==> config.mk <==
export PLATFORM = ihp-sg13g2
export DESIGN_NAME = nasti_mux_arbiter
export DESIGN_NICKNAME = d
export VERILOG_FILES = /design/src/rtl/nasti_mux_arbiter.sv
export SDC_FILE = /design/constraint.sdc
export NUM_CORES = 1
export LEC_CHECK = 0
export ABC_AREA = 1
export ABC_CLOCK_PERIOD_IN_PS = 1500
export BUFFER_PORTS_ARGS = -buffer_cell sg13g2_buf_1
export CORE_AREA = 25 25 346 349
export DETAILED_ROUTE_END_ITERATION = 10
export DIE_AREA = 0 0 371 374
export HOLD_SLACK_MARGIN = 0.1
export PLACE_DENSITY = 0.31
export SETUP_SLACK_MARGIN = 0.05
export SYNTH_ARGS = -nofsm -noshare
export SYNTH_HDL_FRONTEND = slang
export SYNTH_SLANG_ARGS = --single-unit
==> constraint.sdc <==
create_clock -name clk -period 1.5 [get_ports clk]
set_input_delay 0.3 -clock clk [delete_from_list [all_inputs] [get_ports clk]]
set_output_delay 0.3 -clock clk [all_outputs]
set_load 0.02 [all_outputs]
==> src/rtl/nasti_mux_arbiter.sv <==
// Index FIFO recording AW grant order so W beats can be steered to the right master.
// Latency: one cycle from push to head visibility (no bypass).
// Backpressure: full/empty flags; the caller must not push when full or pop when empty.
module nasti_mux_fifo #(
    parameter int W     = 1,
    parameter int DEPTH = 4
) (
    input  logic         clk,
    input  logic         rst,
    input  logic         push,
    input  logic [W-1:0] push_dat,
    input  logic         pop,
    output logic [W-1:0] head_dat,
    output logic         full,
    output logic         empty
);
    localparam int PW = $clog2(DEPTH);

    logic [DEPTH-1:0][W-1:0] mem_q, mem_d;
    logic [PW-1:0]           wr_ptr_q, wr_ptr_d, rd_ptr_q, rd_ptr_d;
    logic [PW:0]             cnt_q, cnt_d;

    always_comb begin
        mem_d    = mem_q;
        wr_ptr_d = wr_ptr_q;
        rd_ptr_d = rd_ptr_q;
        cnt_d    = cnt_q;
        if (push) begin
            mem_d[wr_ptr_q] = push_dat;
            wr_ptr_d        = wr_ptr_q + PW'(1);
        end
        if (pop) begin
            rd_ptr_d = rd_ptr_q + PW'(1);
        end
        case ({push, pop})
            2'b10:   cnt_d = cnt_q + (PW+1)'(1);
            2'b01:   cnt_d = cnt_q - (PW+1)'(1);
            default: cnt_d = cnt_q;
        endcase
    end

    always_ff @(posedge clk or posedge rst) begin
        if (rst) begin
            mem_q    <= '0;
            wr_ptr_q <= '0;
            rd_ptr_q <= '0;
            cnt_q    <= '0;
        end else begin
            mem_q    <= mem_d;
            wr_ptr_q <= wr_ptr_d;
            rd_ptr_q <= rd_ptr_d;
            cnt_q    <= cnt_d;
        end
    end

    assign head_dat = mem_q[rd_ptr_q];
    assign full     = (cnt_q == (PW+1)'(DEPTH));
    assign empty    = (cnt_q == '0);
endmodule

// Round-robin arbiter with grant lock: once a request is presented it is held until handshake.
// Latency: zero-cycle combinational grant; pointer advances past the winner on handshake.
// Backpressure: en=0 suppresses new grants; a held lock keeps its grant regardless of en.
module nasti_mux_rr #(
    parameter int N  = 2,
    parameter int IW = 1
) (
    input  logic          clk,
    input  logic          rst,
    input  logic [N-1:0]  req,
    input  logic          en,
    input  logic          hs,
    output logic [IW-1:0] gnt,
    output logic          gnt_vld
);
    logic          lock_q, lock_d;
    logic [IW-1:0] idx_q, idx_d, rr_q, rr_d;
    logic [IW-1:0] jj;
    logic          found;
    int            j;

    always_comb begin
        found = 1'b0;
        gnt   = idx_q;
        j     = 0;
        jj    = '0;
        if (lock_q) begin
            found = 1'b1;
        end else begin
            for (int k = 0; k < N; k++) begin
                j = int'(rr_q) + k;
                if (j >= N) j = j - N;
                jj = IW'(j);
                if (!found && req[jj]) begin
                    found = 1'b1;
                    gnt   = jj;
                end
            end
        end
        gnt_vld = found && (en || lock_q);

        lock_d = lock_q;
        idx_d  = idx_q;
        rr_d   = rr_q;
        if (hs) begin
            lock_d = 1'b0;
            rr_d   = (gnt == IW'(N - 1)) ? '0 : gnt + IW'(1);
        end else if (gnt_vld) begin
            lock_d = 1'b1;
            idx_d  = gnt;
        end
    end

    always_ff @(posedge clk or posedge rst) begin
        if (rst) begin
            lock_q <= 1'b0;
            idx_q  <= '0;
            rr_q   <= '0;
        end else begin
            lock_q <= lock_d;
            idx_q  <= idx_d;
            rr_q   <= rr_d;
        end
    end
endmodule

// Merges N_MASTER NASTI masters onto one slave: RR arbitration on AR/AW, W steered by AW order.
// Latency: zero-cycle combinational routing on every channel; W usable the cycle after its AW.
// Backpressure: readies pass straight through to the selected master; AW stalls when the W FIFO is full.
module nasti_mux_arbiter #(
    parameter int N_MASTER     = 2,
    parameter int ID_WIDTH     = 4,
    parameter int ADDR_WIDTH   = 64,
    parameter int DATA_WIDTH   = 64,
    parameter int USER_WIDTH   = 1,
    parameter int W_FIFO_DEPTH = 4,
    localparam int IDX_W       = (N_MASTER > 2) ? $clog2(N_MASTER) : 1,
    localparam int SID_W       = ID_WIDTH + IDX_W,
    localparam int STRB_W      = DATA_WIDTH / 8
) (
    input  logic                                  clk,
    input  logic                                  rst,
    // master AR
    input  logic [N_MASTER-1:0]                   master_ar_valid,
    output logic [N_MASTER-1:0]                   master_ar_ready,
    input  logic [N_MASTER-1:0][ID_WIDTH-1:0]     master_ar_id,
    input  logic [N_MASTER-1:0][ADDR_WIDTH-1:0]   master_ar_addr,
    input  logic [N_MASTER-1:0][7:0]              master_ar_len,
    input  logic [N_MASTER-1:0][2:0]              master_ar_size,
    input  logic [N_MASTER-1:0][1:0]              master_ar_burst,
    input  logic [N_MASTER-1:0]                   master_ar_lock,
    input  logic [N_MASTER-1:0][3:0]              master_ar_cache,
    input  logic [N_MASTER-1:0][2:0]              master_ar_prot,
    input  logic [N_MASTER-1:0][3:0]              master_ar_qos,
    input  logic [N_MASTER-1:0][3:0]              master_ar_region,
    input  logic [N_MASTER-1:0][USER_WIDTH-1:0]   master_ar_user,
    // master AW
    input  logic [N_MASTER-1:0]                   master_aw_valid,
    output logic [N_MASTER-1:0]                   master_aw_ready,
    input  logic [N_MASTER-1:0][ID_WIDTH-1:0]     master_aw_id,
    input  logic [N_MASTER-1:0][ADDR_WIDTH-1:0]   master_aw_addr,
    input  logic [N_MASTER-1:0][7:0]              master_aw_len,
    input  logic [N_MASTER-1:0][2:0]              master_aw_size,
    input  logic [N_MASTER-1:0][1:0]              master_aw_burst,
    input  logic [N_MASTER-1:0]                   master_aw_lock,
    input  logic [N_MASTER-1:0][3:0]              master_aw_cache,
    input  logic [N_MASTER-1:0][2:0]              master_aw_prot,
    input  logic [N_MASTER-1:0][3:0]              master_aw_qos,
    input  logic [N_MASTER-1:0][3:0]              master_aw_region,
    input  logic [N_MASTER-1:0][USER_WIDTH-1:0]   master_aw_user,
    // master W
    input  logic [N_MASTER-1:0]                   master_w_valid,
    output logic [N_MASTER-1:0]                   master_w_ready,
    input  logic [N_MASTER-1:0][DATA_WIDTH-1:0]   master_w_data,
    input  logic [N_MASTER-1:0][STRB_W-1:0]       master_w_strb,
    input  logic [N_MASTER-1:0]                   master_w_last,
    input  logic [N_MASTER-1:0][USER_WIDTH-1:0]   master_w_user,
    // master R
    output logic [N_MASTER-1:0]                   master_r_valid,
    input  logic [N_MASTER-1:0]                   master_r_ready,
    output logic [N_MASTER-1:0][ID_WIDTH-1:0]     master_r_id,
    output logic [N_MASTER-1:0][DATA_WIDTH-1:0]   master_r_data,
    output logic [N_MASTER-1:0][1:0]              master_r_resp,
    output logic [N_MASTER-1:0]                   master_r_last,
    output logic [N_MASTER-1:0][USER_WIDTH-1:0]   master_r_user,
    // master B
    output logic [N_MASTER-1:0]                   master_b_valid,
    input  logic [N_MASTER-1:0]                   master_b_ready,
    output logic [N_MASTER-1:0][ID_WIDTH-1:0]     master_b_id,
    output logic [N_MASTER-1:0][1:0]              master_b_resp,
    output logic [N_MASTER-1:0][USER_WIDTH-1:0]   master_b_user,
    // slave AR
    output logic                                  slave_ar_valid,
    input  logic                                  slave_ar_ready,
    output logic [SID_W-1:0]                      slave_ar_id,
    output logic [ADDR_WIDTH-1:0]                 slave_ar_addr,
    output logic [7:0]                            slave_ar_len,
    output logic [2:0]                            slave_ar_size,
    output logic [1:0]                            slave_ar_burst,
    output logic                                  slave_ar_lock,
    output logic [3:0]                            slave_ar_cache,
    output logic [2:0]                            slave_ar_prot,
    output logic [3:0]                            slave_ar_qos,
    output logic [3:0]                            slave_ar_region,
    output logic [USER_WIDTH-1:0]                 slave_ar_user,
    // slave AW
    output logic                                  slave_aw_valid,
    input  logic                                  slave_aw_ready,
    output logic [SID_W-1:0]                      slave_aw_id,
    output logic [ADDR_WIDTH-1:0]                 slave_aw_addr,
    output logic [7:0]                            slave_aw_len,
    output logic [2:0]                            slave_aw_size,
    output logic [1:0]                            slave_aw_burst,
    output logic                                  slave_aw_lock,
    output logic [3:0]                            slave_aw_cache,
    output logic [2:0]                            slave_aw_prot,
    output logic [3:0]                            slave_aw_qos,
    output logic [3:0]                            slave_aw_region,
    output logic [USER_WIDTH-1:0]                 slave_aw_user,
    // slave W
    output logic                                  slave_w_valid,
    input  logic                                  slave_w_ready,
    output logic [DATA_WIDTH-1:0]                 slave_w_data,
    output logic [STRB_W-1:0]                     slave_w_strb,
    output logic                                  slave_w_last,
    output logic [USER_WIDTH-1:0]                 slave_w_user,
    // slave R
    input  logic                                  slave_r_valid,
    output logic                                  slave_r_ready,
    input  logic [SID_W-1:0]                      slave_r_id,
    input  logic [DATA_WIDTH-1:0]                 slave_r_data,
    input  logic [1:0]                            slave_r_resp,
    input  logic                                  slave_r_last,
    input  logic [USER_WIDTH-1:0]                 slave_r_user,
    // slave B
    input  logic                                  slave_b_valid,
    output logic                                  slave_b_ready,
    input  logic [SID_W-1:0]                      slave_b_id,
    input  logic [1:0]                            slave_b_resp,
    input  logic [USER_WIDTH-1:0]                 slave_b_user
);
    logic [IDX_W-1:0] ar_gnt, aw_gnt, w_head, r_idx, b_idx;
    logic             ar_gnt_vld, aw_gnt_vld;
    logic             w_full, w_empty, w_act, w_push, w_pop;
    logic             r_hit, b_hit;

    nasti_mux_rr #(.N(N_MASTER), .IW(IDX_W)) u_ar_arb (
        .clk     (clk),
        .rst     (rst),
        .req     (master_ar_valid),
        .en      (1'b1),
        .hs      (slave_ar_valid && slave_ar_ready),
        .gnt     (ar_gnt),
        .gnt_vld (ar_gnt_vld)
    );

    // AW may only win a new grant while the W FIFO has room for its index.
    nasti_mux_rr #(.N(N_MASTER), .IW(IDX_W)) u_aw_arb (
        .clk     (clk),
        .rst     (rst),
        .req     (master_aw_valid),
        .en      (!w_full),
        .hs      (slave_aw_valid && slave_aw_ready),
        .gnt     (aw_gnt),
        .gnt_vld (aw_gnt_vld)
    );

    assign w_push = slave_aw_valid && slave_aw_ready;
    assign w_pop  = slave_w_valid && slave_w_ready && slave_w_last;

    nasti_mux_fifo #(.W(IDX_W), .DEPTH(W_FIFO_DEPTH)) u_w_fifo (
        .clk      (clk),
        .rst      (rst),
        .push     (w_push),
        .push_dat (aw_gnt),
        .pop      (w_pop),
        .head_dat (w_head),
        .full     (w_full),
        .empty    (w_empty)
    );

    // AR channel
    assign slave_ar_valid  = !rst && ar_gnt_vld && master_ar_valid[ar_gnt];
    assign slave_ar_id     = {ar_gnt, master_ar_id[ar_gnt]};
    assign slave_ar_addr   = master_ar_addr[ar_gnt];
    assign slave_ar_len    = master_ar_len[ar_gnt];
    assign slave_ar_size   = master_ar_size[ar_gnt];
    assign slave_ar_burst  = master_ar_burst[ar_gnt];
    assign slave_ar_lock   = master_ar_lock[ar_gnt];
    assign slave_ar_cache  = master_ar_cache[ar_gnt];
    assign slave_ar_prot   = master_ar_prot[ar_gnt];
    assign slave_ar_qos    = master_ar_qos[ar_gnt];
    assign slave_ar_region = master_ar_region[ar_gnt];
    assign slave_ar_user   = master_ar_user[ar_gnt];

    // AW channel
    assign slave_aw_valid  = !rst && aw_gnt_vld && master_aw_valid[aw_gnt];
    assign slave_aw_id     = {aw_gnt, master_aw_id[aw_gnt]};
    assign slave_aw_addr   = master_aw_addr[aw_gnt];
    assign slave_aw_len    = master_aw_len[aw_gnt];
    assign slave_aw_size   = master_aw_size[aw_gnt];
    assign slave_aw_burst  = master_aw_burst[aw_gnt];
    assign slave_aw_lock   = master_aw_lock[aw_gnt];
    assign slave_aw_cache  = master_aw_cache[aw_gnt];
    assign slave_aw_prot   = master_aw_prot[aw_gnt];
    assign slave_aw_qos    = master_aw_qos[aw_gnt];
    assign slave_aw_region = master_aw_region[aw_gnt];
    assign slave_aw_user   = master_aw_user[aw_gnt];

    // W channel follows the oldest granted AW
    assign w_act         = !rst && !w_empty;
    assign slave_w_valid = w_act && master_w_valid[w_head];
    assign slave_w_data  = master_w_data[w_head];
    assign slave_w_strb  = master_w_strb[w_head];
    assign slave_w_last  = master_w_last[w_head];
    assign slave_w_user  = master_w_user[w_head];

    // Responses are routed by the index bits prepended to the ID; unknown indices are sunk.
    assign r_idx = slave_r_id[SID_W-1:ID_WIDTH];
    assign b_idx = slave_b_id[SID_W-1:ID_WIDTH];
    assign r_hit = (32'(r_idx) < N_MASTER);
    assign b_hit = (32'(b_idx) < N_MASTER);

    always_comb begin
        master_ar_ready = '0;
        master_aw_ready = '0;
        master_w_ready  = '0;
        master_r_valid  = '0;
        master_b_valid  = '0;
        if (!rst && ar_gnt_vld) master_ar_ready[ar_gnt] = slave_ar_ready;
        if (!rst && aw_gnt_vld) master_aw_ready[aw_gnt] = slave_aw_ready;
        if (w_act)              master_w_ready[w_head]  = slave_w_ready;
        if (!rst && r_hit)      master_r_valid[r_idx]   = slave_r_valid;
        if (!rst && b_hit)      master_b_valid[b_idx]   = slave_b_valid;
    end

    assign slave_r_ready = !rst && (r_hit ? master_r_ready[r_idx] : 1'b1);
    assign slave_b_ready = !rst && (b_hit ? master_b_ready[b_idx] : 1'b1);

    assign master_r_id   = {N_MASTER{slave_r_id[ID_WIDTH-1:0]}};
    assign master_r_data = {N_MASTER{slave_r_data}};
    assign master_r_resp = {N_MASTER{slave_r_resp}};
    assign master_r_last = {N_MASTER{slave_r_last}};
    assign master_r_user = {N_MASTER{slave_r_user}};
    assign master_b_id   = {N_MASTER{slave_b_id[ID_WIDTH-1:0]}};
    assign master_b_resp = {N_MASTER{slave_b_resp}};
    assign master_b_user = {N_MASTER{slave_b_user}};
endmodule
==> results by group, run 1 <==
Critical path
  – Startpoint of the most critical setup path: u_w_fifo.rd_ptr_q[0]$_DFFE_PP0P_
  – Req. time, crit path: 1.20 ns
  – Critical path cell sequence: inv_4, nand2_2, nand3_1, nand2_2, buf_8, buf_16, mux2_2, buf_8
  – Arrival time of data at the critical path endpoint: 1.19 ns
  – Highest net fanout along the worst path: 8
  – CP top delay family: buffers and inverters
  – Slowest-stage cell, CP: sg13g2_mux2_2
  – R2r startpoint: u_w_fifo.rd_ptr_q[0]$_DFFE_PP0P_
  – Logic depth of the worst register-to-register path: 14
  – Cell depth of the worst setup path: 8
  – Sort of element at the end of the critical path: output port
  – Sum of buffers and inverters on the critical path: 4
  – Max incr delay on CP: 0.22 ns
  – Startpoint-to-endpoint class of the critical path: reg2out
  – Critical Path Source Type: flip-flop

Clock tree
  – CTS max path bufs: 2
  – Clock transition at path regs: 0.02 ns
  – CTS sink count: 17
  – Clock network latency to the later pin of the worst-skew pair: 0.14 ns
  – CTS Root Buffer Type: sg13g2_buf_16
  – Clock H-tree levels: 2
  – Clock tree from TritonCTS: built
  – Number of buffers added by the clock tree synthesis step: 5

Floorplan
  – Number of tap cells added at floorplan: 0
  – Count of pins on the block boundary: 1083
  – DIE WIDTH: 371 um
  – Core region area: 103000 um^2
  – Die area: 139000 um^2
  – Vertical die dimension: 374 um
  – Count of standard-cell rows: 85
  – Initial core utilization: 8.02%

Power
  – Leakage: 5390 nW
  – Net switching share of the total power: 36.4%
  – Combinational share of power: 91.0%
  – Total design power: 18.7 mW
  – Sequential group share of total power: 5.3%
  – Internal: 11.9 mW
  – Areal power density over the cells: 938 nW/um^2
  – Net Sw Power: 6.81 mW
  – Clock Power Share: 3.7%
  – VDD IR-drop max: 10900 uV

Synth
  – FF+latch count, synth: 17
  – Yosys top cell area share: 59.4%
  – Cell types occupying the most area after synthesis: sg13g2_mux2_1, sg13g2_buf_1, sg13g2_dfrbpq_1, sg13g2_nand2_1, sg13g2_o21ai_1
  – Sequential element share of the synthesized area: 10.1%
  – Mapped cell area: 8250 um^2
  – Count of cell types in the netlist: 25
  – Mapped Avg Cell Area: 13.6 um^2
  – Top cell type by total area after synthesis: sg13g2_mux2_1
  – Post-Synthesis Net Count: 1245
  – Count of yosys warnings during synthesis: 1
  – Synthesized instance count: 607

Timing
  – Pins over their fanout limit: 0
  – Number of pins exceeding their max-slew limit in the final report: 0
  – Post-route clock period utilization: 99.6%
  – Unrepaired setup endpoints after global routing: yes
  – Slew @ Worst Pin: 0.196 ns
  – Post-Route Setup TNS: 0 ns
  – Maximum clock rate: 0.669 GHz
  – Total count of hold-check failures in the final report: 0
  – Worst setup margin: 0.00581 ns
  – Number of failing setup endpoints in the final timing report: 0
  – Slew margin rel.: 92.2%
  – Post-Route Skew: 0.000908 ns
  – Period minus WS final: 1.49 ns

GRT
  – Total gr overflow: 0
  – Number of antenna violations at the first check in global routing: 0
  – Largest net degree at the start of global routing: 9
  – GR Util All Layers: 7.24%
  – Number of global-route vias before repair: 8351
  – First-pass GRT wire length: 99.6 mm

Detailed routing
  – Detailed-route wire length: 82.7 mm
  – WL/cell: 59.4 um
  – 1st-pass router iterations: 4
  – Final antenna-violating net count: 0
  – DR vias: 7369
  – Initial detailed-routing violation count: 347
  – Number of vias per cell after detailed routing: 5.29
  – # DRC: 0

Finish
  – Most frequent cells in the layout: sg13g2_buf_1, sg13g2_mux2_1, sg13g2_buf_8
  – Proportion of layout cells with a drive suffix above 1: 31.7%
  – Area overhead of the layout relative to synthesis: 142%
  – Final nets: 2030
  – Antenna diode instance count: 0
  – Leading cell type in the layout, fill and taps excluded: sg13g2_buf_1

Run status
  – Outcome: finished, final reports clean

Placement
  – Port Buffer Count: 845
  – Pre-CTS setup slack: -0.0937 ns
  – GP Congestion: 0.653
  – Post-DP HPWL: 77.9 mm

Flow run
  – Max-capacitance violation count: 0

Worst hold path
  – Path type of the worst min-delay path: reg2reg
  – Number of cells traversed by the worst hold path: 2
  – Worst Hold Launch: u_aw_arb.idx_q$_DFFE_PP0P_
[worst min-delay path: cells and delay by family, from the launching register on]
kind	cells	cell delay (ns)
compound gates	1	0.04
simple gates	1	0.04
flops	1	0.17
[synthesized netlist by cell type, drive strengths merged]
master and n:
a21o 1, a21oi 3, and2 3, and3 2
buf 192, dfrbpq 17, inv 25, mux2 270
nand2 42, nand2b 2, nand3 12, nand3b 1
nor2 9, nor2b 5, nor3 2, o21ai 15
xnor2 6
[final timing paths]
path                            slack (ns)                          endpoint
worst max register to register        0.08     u_w_fifo.cnt_q[2]$_DFFE_PP0P_
worst min register to register        0.29        u_aw_arb.idx_q$_DFFE_PP0P_
worst max-delay path                 0.006                  slave_w_data[63]
worst min-delay path                  0.29        u_aw_arb.idx_q$_DFFE_PP0P_
min in group asynchronous             0.58       u_ar_arb.lock_q$_DFFE_PP0P_
max in group asynchronous             0.74  u_w_fifo.wr_ptr_q[0]$_DFFE_PP0P_
[flip-flops by register name, indices dropped and copies added, names as in the netlist]
name,cells
u_ar_arb.rr_q,1
u_aw_arb.lock_q,1
u_aw_arb.rr_q,1
u_ar_arb.lock_q,1
u_w_fifo.wr_ptr_q,2
u_aw_arb.idx_q,1
u_w_fifo.mem_q,4
u_w_fifo.rd_ptr_q,2
u_w_fifo.cnt_q,3
u_ar_arb.idx_q,1
[per-stage QoR]
stage | cell area, um^2 | util, % | cells | hold WS, ns
6_report | 19900 | 19.4 | 1393 | 0.286
3_3_place_gp | 14800 | 14.4 | 1346 | 0.283
2_1_floorplan | 8250 | - | 607 | 0.267
4_1_cts | 17900 | 17.4 | 1374 | 0.290
3_5_place_dp | 14800 | 14.4 | 1346 | 0.283
5_1_grt | 19900 | 19.4 | 1393 | 0.304
[timing repair]
item,CTS,global route
hold buffers,0,0
pin swaps,9,12
endpoints found under the setup margin,247,269
resized for setup,402,244
setup buffers,21,25
[layer usage]
metal / routed length (um) / up-vias / global-route usage (%) / share of wire, %
Metal1: - / 3518 / - / -
Metal2: 40500 / 3670 / 15.6 / 49
Metal3: 40000 / 153 / 13.0 / 48
Metal4: 1380 / 28 / 0.242 / 1.7
Metal5: 852 / - / 0.285 / 1.0
[cell type report]
class	instances	area, um^2
repair buffers	970	12700
multi-input cells	373	5960
clock inverters	3	16.3
inverters	25	163
clock buffers	5	227
flip-flops and latches	17	836
fillers	7461	82900
[kinds of logic after synthesis]
| group | Yosys count | synth area share [%] |
|---|---|---|
| muxes | 270 | 59.4 |
| buffers and inverters | 217 | 19.3 |
| and+or+nand+nor | 78 | 8.07 |
| AOI/OAI and AO/OA | 19 | 2.13 |
| DFF | 17 | 10.1 |
| xor gates and xnor gates | 6 | 1.06 |
[power by group through the flow]
stage | clock network (mW) | logic [mW] | registers (mW)
after floorplan | 0 | 6.21 | 0.967
after global placement | 0 | 11.2 | 0.997
after detailed placement | 0 | 11.2 | 0.996
after CTS | 0.718 | 14.7 | 0.998
after global routing | 0.743 | 17.7 | 1.02
final | 0.690 | 17.0 | 0.999
Note: power is estimated with default switching activity, not from simulation.
==> run 2, diff against run 1 <==
- PLACE_DENSITY: 0.31 -> 0.36
==> run 2 against run 1 <==
  * Worst setup slack got worse by 0.12 ns
  * Largest power group unchanged
  * Via count rose by 2.2%
  * Largest cell class unchanged
  * Count of clock-buffer cells in the layout unchanged
  * Sequential power is essentially flat
  * Clock skew rose by 0.0016 ns
  * The run now ends with negative setup slack unresolved
  * Clock power is 4.3% higher
  * Wire length is 8.0% higher
  * Final cell count up 0.86%
  * Global-route usage rose by 0.57 points
  * Critical endpoint is now u_w_fifo.wr_ptr_q[1]$_DFFE_PP0P_
==> results by group, run 2 (synthesized netlist as in run 1, its figures left out) <==
Worst hold path
  – Worst Hold Launch: u_w_fifo.cnt_q[0]$_DFFE_PP0P_
  – Path type of the worst min-delay path: reg2reg
  – Endpoint with the worst hold slack: u_w_fifo.cnt_q[0]$_DFFE_PP0P_
  – Number of cells traversed by the worst hold path: 1 (-1)

Critical path
  – Startpoint-to-endpoint class of the critical path: in2reg
  – Critical Path Source Type: primary input
  – Sum of buffers and inverters on the critical path: 6 (+2)
  – Sort of element at the end of the critical path: flip-flop
  – Max incr delay on CP: 0.27 ns (+0.05 ns)
  – R2R Path End: u_w_fifo.wr_ptr_q[1]$_DFFE_PP0P_
  – Req. time, crit path: 1.51 ns (+0.31 ns)
  – Logic depth of the worst register-to-register path: 10 (-4)
  – R2R setup slack: -0.09 ns (-0.17 ns)
  – Highest net fanout along the worst path: 6 (-2)
  – R2r startpoint: u_aw_arb.lock_q$_DFFE_PP0P_
  – Critical path cell sequence: buf_8, inv_2, o21ai_1, nand2_2, buf_8, o21ai_1, buf_2, buf_1, nand2_2, nor2b_2, buf_1, xnor2_1
  – Slowest-stage cell, CP: sg13g2_o21ai_1
  – CP top delay family: buffers and inverters
  – Arrival time of data at the critical path endpoint: 1.62 ns (+0.43 ns)

GRT
  – Largest net degree at the start of global routing: 9 (unchanged)
  – Number of antenna violations at the first check in global routing: 0 (unchanged)
  – Total gr overflow: 0 (unchanged)
  – First-pass GRT wire length: 107 mm (+7.1%)
  – GR Util All Layers: 7.81% (+0.57 points)
  – Number of global-route vias before repair: 8391 (+0.48%)

Clock tree
  – Number of hold buffers added after CTS: 0 (unchanged)
  – CTS max path bufs: 2 (unchanged)
  – Clock network latency to the later pin of the worst-skew pair: 0.14 ns (about the same)
  – Clock tree from TritonCTS: built
  – Clock H-tree levels: 2 (unchanged)
  – Clock transition at path regs: 0.03 ns (about the same)
  – CTS sink count: 17 (unchanged)
  – Number of buffers added by the clock tree synthesis step: 5 (unchanged)
  – CTS Root Buffer Type: sg13g2_buf_16

Placement
  – Port Buffer Count: 845 (unchanged)
  – Pre-CTS setup slack: -0.450 ns (-0.357 ns)
  – Placed cells: 1354 (+0.59%)
  – Post-DP HPWL: 83.7 mm (+7.5%)
  – Standard cell area after detailed placement: 14800 um^2 (+0.37%)
  – GP Congestion: 0.632 (-3.2%)

Detailed routing
  – Initial detailed-routing violation count: 348 (+0.29%)
  – 1st-pass router iterations: 4 (unchanged)
  – DR vias: 7529 (+2.2%)
  – # DRC: 0 (unchanged)
  – Detailed-route wire length: 89.4 mm (+8.0%)
  – Final antenna-violating net count: 0 (unchanged)
  – WL/cell: 63.6 um (+7.1%)
  – Number of vias per cell after detailed routing: 5.36 (+1.3%)

Finish
  – Leading cell type in the layout, fill and taps excluded: sg13g2_buf_1
  – Most frequent cells in the layout: sg13g2_buf_1, sg13g2_buf_8, sg13g2_mux2_1
  – Top flop regs: u_w_fifo.mem_q: 4 flops, u_w_fifo.cnt_q: 3 flops
  – Area overhead of the layout relative to synthesis: 140%
  – Antenna diode instance count: 0 (unchanged)
  – Max FFs per register: 4 (unchanged)
  – Register with the most flip-flops: u_w_fifo.mem_q
  – Post-route insts no fill: 1405 (+0.86%)
  – Final nets: 2042 (+0.59%)
  – Final design instance area without fill: 19800 um^2 (-0.91%)
  – Proportion of layout cells with a drive suffix above 1: 36.8% (+5.1 points)

Timing
  – Total count of hold-check failures in the final report: 0 (unchanged)
  – Unrepaired setup endpoints after global routing: yes
  – Maximum clock rate: 0.621 GHz (-7.2%)
  – Worst setup margin: -0.110 ns (-0.116 ns)
  – Post-Route Skew: 0.00253 ns (+0.00163 ns)
  – Slew @ Worst Pin: 0.331 ns (+0.135 ns)
  – Post-Route Setup TNS: -3.91 ns (-3.91 ns)
  – Slew margin rel.: 86.8% (-5.4 points)
  – Number of failing setup endpoints in the final timing report: 64 (+64)
  – Post-route clock period utilization: 107% (+7.7 points)
  – Number of pins exceeding their max-slew limit in the final report: 0 (unchanged)
  – Pins over their fanout limit: 0 (unchanged)
  – Period minus WS final: 1.61 ns (+0.116 ns)

Power
  – Total design power: 19.2 mW (+2.6%)
  – VDD IR-drop max: 8540 uV (-22%)
  – Leakage: 5400 nW (+0.20%)
  – Areal power density over the cells: 972 nW/um^2 (+3.6%)

Floorplan
  – Number of tap cells added at floorplan: 0 (unchanged)
  – Core region area: 103000 um^2 (unchanged)
  – Vertical die dimension: 374 um (unchanged)
  – DIE WIDTH: 371 um (unchanged)
  – Count of pins on the block boundary: 1083 (unchanged)
  – Count of standard-cell rows: 85 (unchanged)
  – Die area: 139000 um^2 (unchanged)
  – Initial core utilization: 8.02% (unchanged)

Run status
  – Failing checks: negative setup slack
  – Outcome: finished, violations left

Flow run
  – Max-capacitance violation count: 0 (unchanged)
## run 2: cell types whose count changed in the layout (fill, tap and decap cells not counted), sizes merged
cell  delta
buf     +12
## run 2: worst max-delay path by stage
stage	endpoint	slack (ns)	startpoint	cells past startpoint
finish	u_w_fifo.wr_ptr_q[1]$_DFFE_PP0P_	-0.11	master_aw_valid[1]	12
global route	slave_aw_valid	-0.25	u_aw_arb.lock_q$_DFFE_PP0P_	8
CTS	slave_aw_valid	-0.24	u_aw_arb.rr_q$_DFFE_PP0P_	9
detailed placement	u_aw_arb.idx_q$_DFFE_PP0P_	-0.45	master_aw_valid[1]	12
global placement	slave_aw_valid	-0.47	master_aw_valid[1]	10
floorplan	slave_aw_qos[2]	0.12	master_aw_valid[1]	7
## run 2: where the power goes
| part | switching (mW) | total (mW) | internal, mW |
|---|---|---|---|
| Clock | 0.223 | 0.720 | 0.492 |
| Combinational | 6.96 | 17.5 | 10.5 |
| Sequential | 0.120 | 1.03 | 0.909 |
| Total | 7.31 | 19.2 | 11.9 |
## run 2: final cells by class
class,count,area [um^2]
fill,7437,83100
inverter,25,161
multi-input combinational,373,6100
clock inverter,3,16.3
clock buffer,5,227
timing repair buffer,982,12400
sequential,17,840
## run 2: worst reg2reg max path, delay by kind of cell (launching register included)
kind	cells	stage delay (ns)
buf+inv	4	0.45
compound gates	2	0.39
simple gates	3	0.34
flops	1	0.20
xor+xnor	1	0.08
## run 2: metrics by stage
stage / hold WS [ns] / utilization, %
global placement: 0.283 / 14.4
floorplan: 0.267 / -
CTS: 0.294 / 17.3
global route: 0.307 / 19.2
finish: 0.293 / 19.2
detailed placement: 0.286 / 14.4
## run 2: layer usage
metal | wire length [um] | track usage, % | part of all wire (%)
Metal3 | 42800 | 14.0 | 48
Metal4 | 2570 | 0.595 | 2.9
Metal5 | 699 | 0.113 | 0.78
Metal2 | 43300 | 16.8 | 48
## run 2: repair_timing
item,in CTS,in global routing
pin swaps,18,18
endpoints found under the setup margin,274,291
setup buffers,33,30
gates resized for setup,464,248
==> run 3, diff against run 2 <==
- BUFFER_PORTS_ARGS: -buffer_cell sg13g2_buf_1 -> unset
- CORE_AREA: 25 25 346 349 -> 25 25 348 351
- DIE_AREA: 0 0 371 374 -> 0 0 373 376
- DONT_BUFFER_PORTS: unset -> 1
- PLACE_DENSITY: 0.36 -> 0.3
==> run 3 against run 2 <==
  * The run still ends with negative setup slack unresolved
  * Flip-flop and latch count did not move
  * First-iteration DRC count fell by 11%
  * Register-to-register slack improved by 0.18 ns
  * Critical endpoint is now slave_aw_addr[60]
  * Largest power group unchanged
  * Critical path depth fell by 1
  * Clock skew fell by 0.00050 ns
  * Sequential power barely moved
  * Die area rose by 1.1%
  * Combinational power fell by 18%
  * Hold slack barely moved
  * Final cell count fell by 54%
  * Wire length fell by 13%
==> results by group, run 3 (synthesized netlist as in run 1, its figures left out) <==
Timing
  – Maximum clock rate: 0.638 GHz (+2.7%)
  – Post-route clock period utilization: 104% (-2.9 points)
  – Worst setup margin: -0.0669 ns (+0.0430 ns)
  – Worst slack on hold paths: 0.293 ns (-0.0000580 ns)
  – Pins over their fanout limit: 0 (unchanged)
  – Unrepaired setup endpoints after global routing: yes
  – Post-Route Skew: 0.00203 ns (-0.000502 ns)
  – Slew @ Worst Pin: 0.359 ns (+0.0277 ns)
  – Number of failing setup endpoints in the final timing report: 43 (-33%)
  – Slew margin rel.: 85.7% (-1.1 points)
  – Total count of hold-check failures in the final report: 0 (unchanged)
  – Number of pins exceeding their max-slew limit in the final report: 0 (unchanged)
  – Post-Route Setup TNS: -1.31 ns (+2.61 ns)
  – Period minus WS final: 1.57 ns (-0.0430 ns)

Critical path
  – Slowest-stage cell, CP: sg13g2_mux2_2
  – Startpoint-to-endpoint class of the critical path: in2out
  – Arrival time of data at the critical path endpoint: 1.27 ns (-0.35 ns)
  – R2r startpoint: u_w_fifo.rd_ptr_q[0]$_DFFE_PP0P_
  – Most common cell type on the critical path: sg13g2_buf_16
  – Logic depth of the worst register-to-register path: 14 (+4)
  – Critical path cell sequence: inv_2, o21ai_1, nand2_2, buf_8, buf_16, buf_16, buf_16, buf_16, buf_16, buf_16, mux2_2
  – Critical Path Source Type: primary input
  – Highest net fanout along the worst path: 8 (+2)
  – R2R Path End: u_w_fifo.cnt_q[0]$_DFFE_PP0P_
  – R2R setup slack: 0.09 ns (+0.18 ns)
  – Max incr delay on CP: 0.19 ns (-0.08 ns)
  – Req. time, crit path: 1.20 ns (-0.31 ns)
  – Sort of element at the end of the critical path: output port
  – Startpoint of the most critical setup path: master_aw_valid[1]

Floorplan
  – DIE WIDTH: 373 um (+0.54%)
  – Number of tap cells added at floorplan: 0 (unchanged)
  – Die area: 140000 um^2 (+1.1%)
  – Initial core utilization: 7.96% (-0.060 points)
  – Count of standard-cell rows: 85 (unchanged)
  – Count of pins on the block boundary: 1083 (unchanged)
  – Core region area: 104000 um^2 (+0.75%)
  – Vertical die dimension: 376 um (+0.53%)

GRT
  – Total gr overflow: 0 (unchanged)
  – Number of antenna violations at the first check in global routing: 19 (+19)
  – Largest net degree at the start of global routing: 9 (unchanged)
  – GR Util All Layers: 6.69% (-1.1 points)
  – Number of global-route vias before repair: 5231 (-38%)
  – First-pass GRT wire length: 89.9 mm (-16%)

Finish
  – Proportion of layout cells with a drive suffix above 1: 61.3% (+25 points)
  – Leading cell type in the layout, fill and taps excluded: sg13g2_mux2_2
  – Final nets: 1273 (-38%)
  – Area overhead of the layout relative to synthesis: 53.8%
  – Most frequent cells in the layout: sg13g2_mux2_2, sg13g2_buf_8, sg13g2_mux2_1
  – Register with the most flip-flops: u_w_fifo.mem_q
  – Top flop regs: u_w_fifo.mem_q: 4 flops, u_w_fifo.cnt_q: 3 flops
  – Max FFs per register: 4 (unchanged)

Clock tree
  – Clock H-tree levels: 2 (unchanged)
  – Clock transition at path regs: 0.02 ns (about the same)
  – CTS max path bufs: 2 (unchanged)
  – Clock tree from TritonCTS: built
  – CTS Root Buffer Type: sg13g2_buf_16
  – Clock network latency to the later pin of the worst-skew pair: 0.14 ns (about the same)
  – CTS sink count: 17 (unchanged)
  – Number of buffers added by the clock tree synthesis step: 5 (unchanged)

Detailed routing
  – DR vias: 4799 (-36%)
  – WL/cell: 121 um (+91%)
  – # DRC: 0 (unchanged)
  – WL Metal2: 36.7 mm (-15%)
  – Initial detailed-routing violation count: 308 (-11%)
  – DR WL Metal3: 37.0 mm (-14%)
  – Final antenna-violating net count: 0 (unchanged)
  – Top metal layer carrying routed signals: Metal5
  – Number of vias per cell after detailed routing: 7.46 (+39%)
  – Routed wl Metal4: 3.08 mm (+20%)
  – 1st-pass router iterations: 4 (unchanged)
  – Detailed-route wire length: 77.9 mm (-13%)

Power
  – Leakage: 5840 nW (+8.1%)
  – VDD IR-drop max: 7520 uV (-12%)
  – Total design power: 16.1 mW (-16%)
  – Areal power density over the cells: 1270 nW/um^2 (+31%)

Run status
  – Outcome: finished, violations left
  – Failing checks: negative setup slack

Placement
  – Post-DP HPWL: 73.2 mm (-13%)
  – Port Buffer Count: 0 (-100%)
  – GP Congestion: 0.774 (+23%)

Flow run
  – Max-capacitance violation count: 0 (unchanged)

Worst hold path
  – Worst Hold Launch: u_ar_arb.idx_q$_DFFE_PP0P_
  – Number of cells traversed by the worst hold path: 2 (+1)
  – Path type of the worst min-delay path: reg2reg
  – Endpoint with the worst hold slack: u_ar_arb.idx_q$_DFFE_PP0P_
[run 3: how the worst max path moves through the flow]
| stage | endpoint | slack [ns] | cells after the start |
|---|---|---|---|
| 6_report | slave_aw_addr[60] | -0.07 | 11 |
| 5_1_grt | slave_aw_addr[60] | -0.15 | 11 |
| 4_1_cts | slave_aw_addr[60] | -0.15 | 11 |
| 3_5_place_dp | slave_aw_addr[24] | -0.38 | 8 |
| 3_3_place_gp | slave_aw_len[7] | -0.34 | 8 |
| 2_1_floorplan | slave_aw_qos[2] | 0.12 | 7 |
[run 3: report_power, final]
part / internal [mW] / switching, mW
combinational: 8.59 / 5.83
sequential: 0.908 / 0.0911
clock: 0.491 / 0.203
[run 3: repair_timing]
item / 4_1_cts / 5_1_grt
setup buffers: 27 / 31
resized for setup: 220 / 120
endpoints found under the setup margin: 210 / 229
hold buffers: 0 / 0
pin swaps: 8 / 16
[run 3: layout make-up]
type / instances / area, um^2
multi-input cells: 373 / 6210
flip-flops and latches: 17 / 840
fillers: 7589 / 90900
clock inverters: 3 / 16.3
repair buffers: 213 / 5210
inverters: 25 / 147
clock buffers: 5 / 227
diodes: 7 / 38.1
[run 3: per-stage QoR]
stage / instances / cell area (um^2) / utilization, % / worst slack, ns
floorplan: 607 / 8250 / - / 0.123
global placement: 573 / 10000 / 9.65 / -0.341
detailed placement: 573 / 10000 / 9.65 / -0.376
CTS: 608 / 11300 / 10.9 / -0.154
global route: 643 / 12700 / 12.2 / -0.151
finish: 643 / 12700 / 12.2 / -0.0669
[run 3: worst max-delay path: cells and delay by family]
kind            cells  cell delay, ns
compound gates      1            0.11
simple gates        1            0.11
buf+inv             8            0.56
mux                 1            0.19
[run 3: per-layer routing]
metal / vias to the layer above / GRT usage (%)
Metal1: 2009 / -
Metal3: 176 / 11.5
Metal2: 2568 / 13.7
Metal5: - / 0.349
Metal4: 46 / 1.38
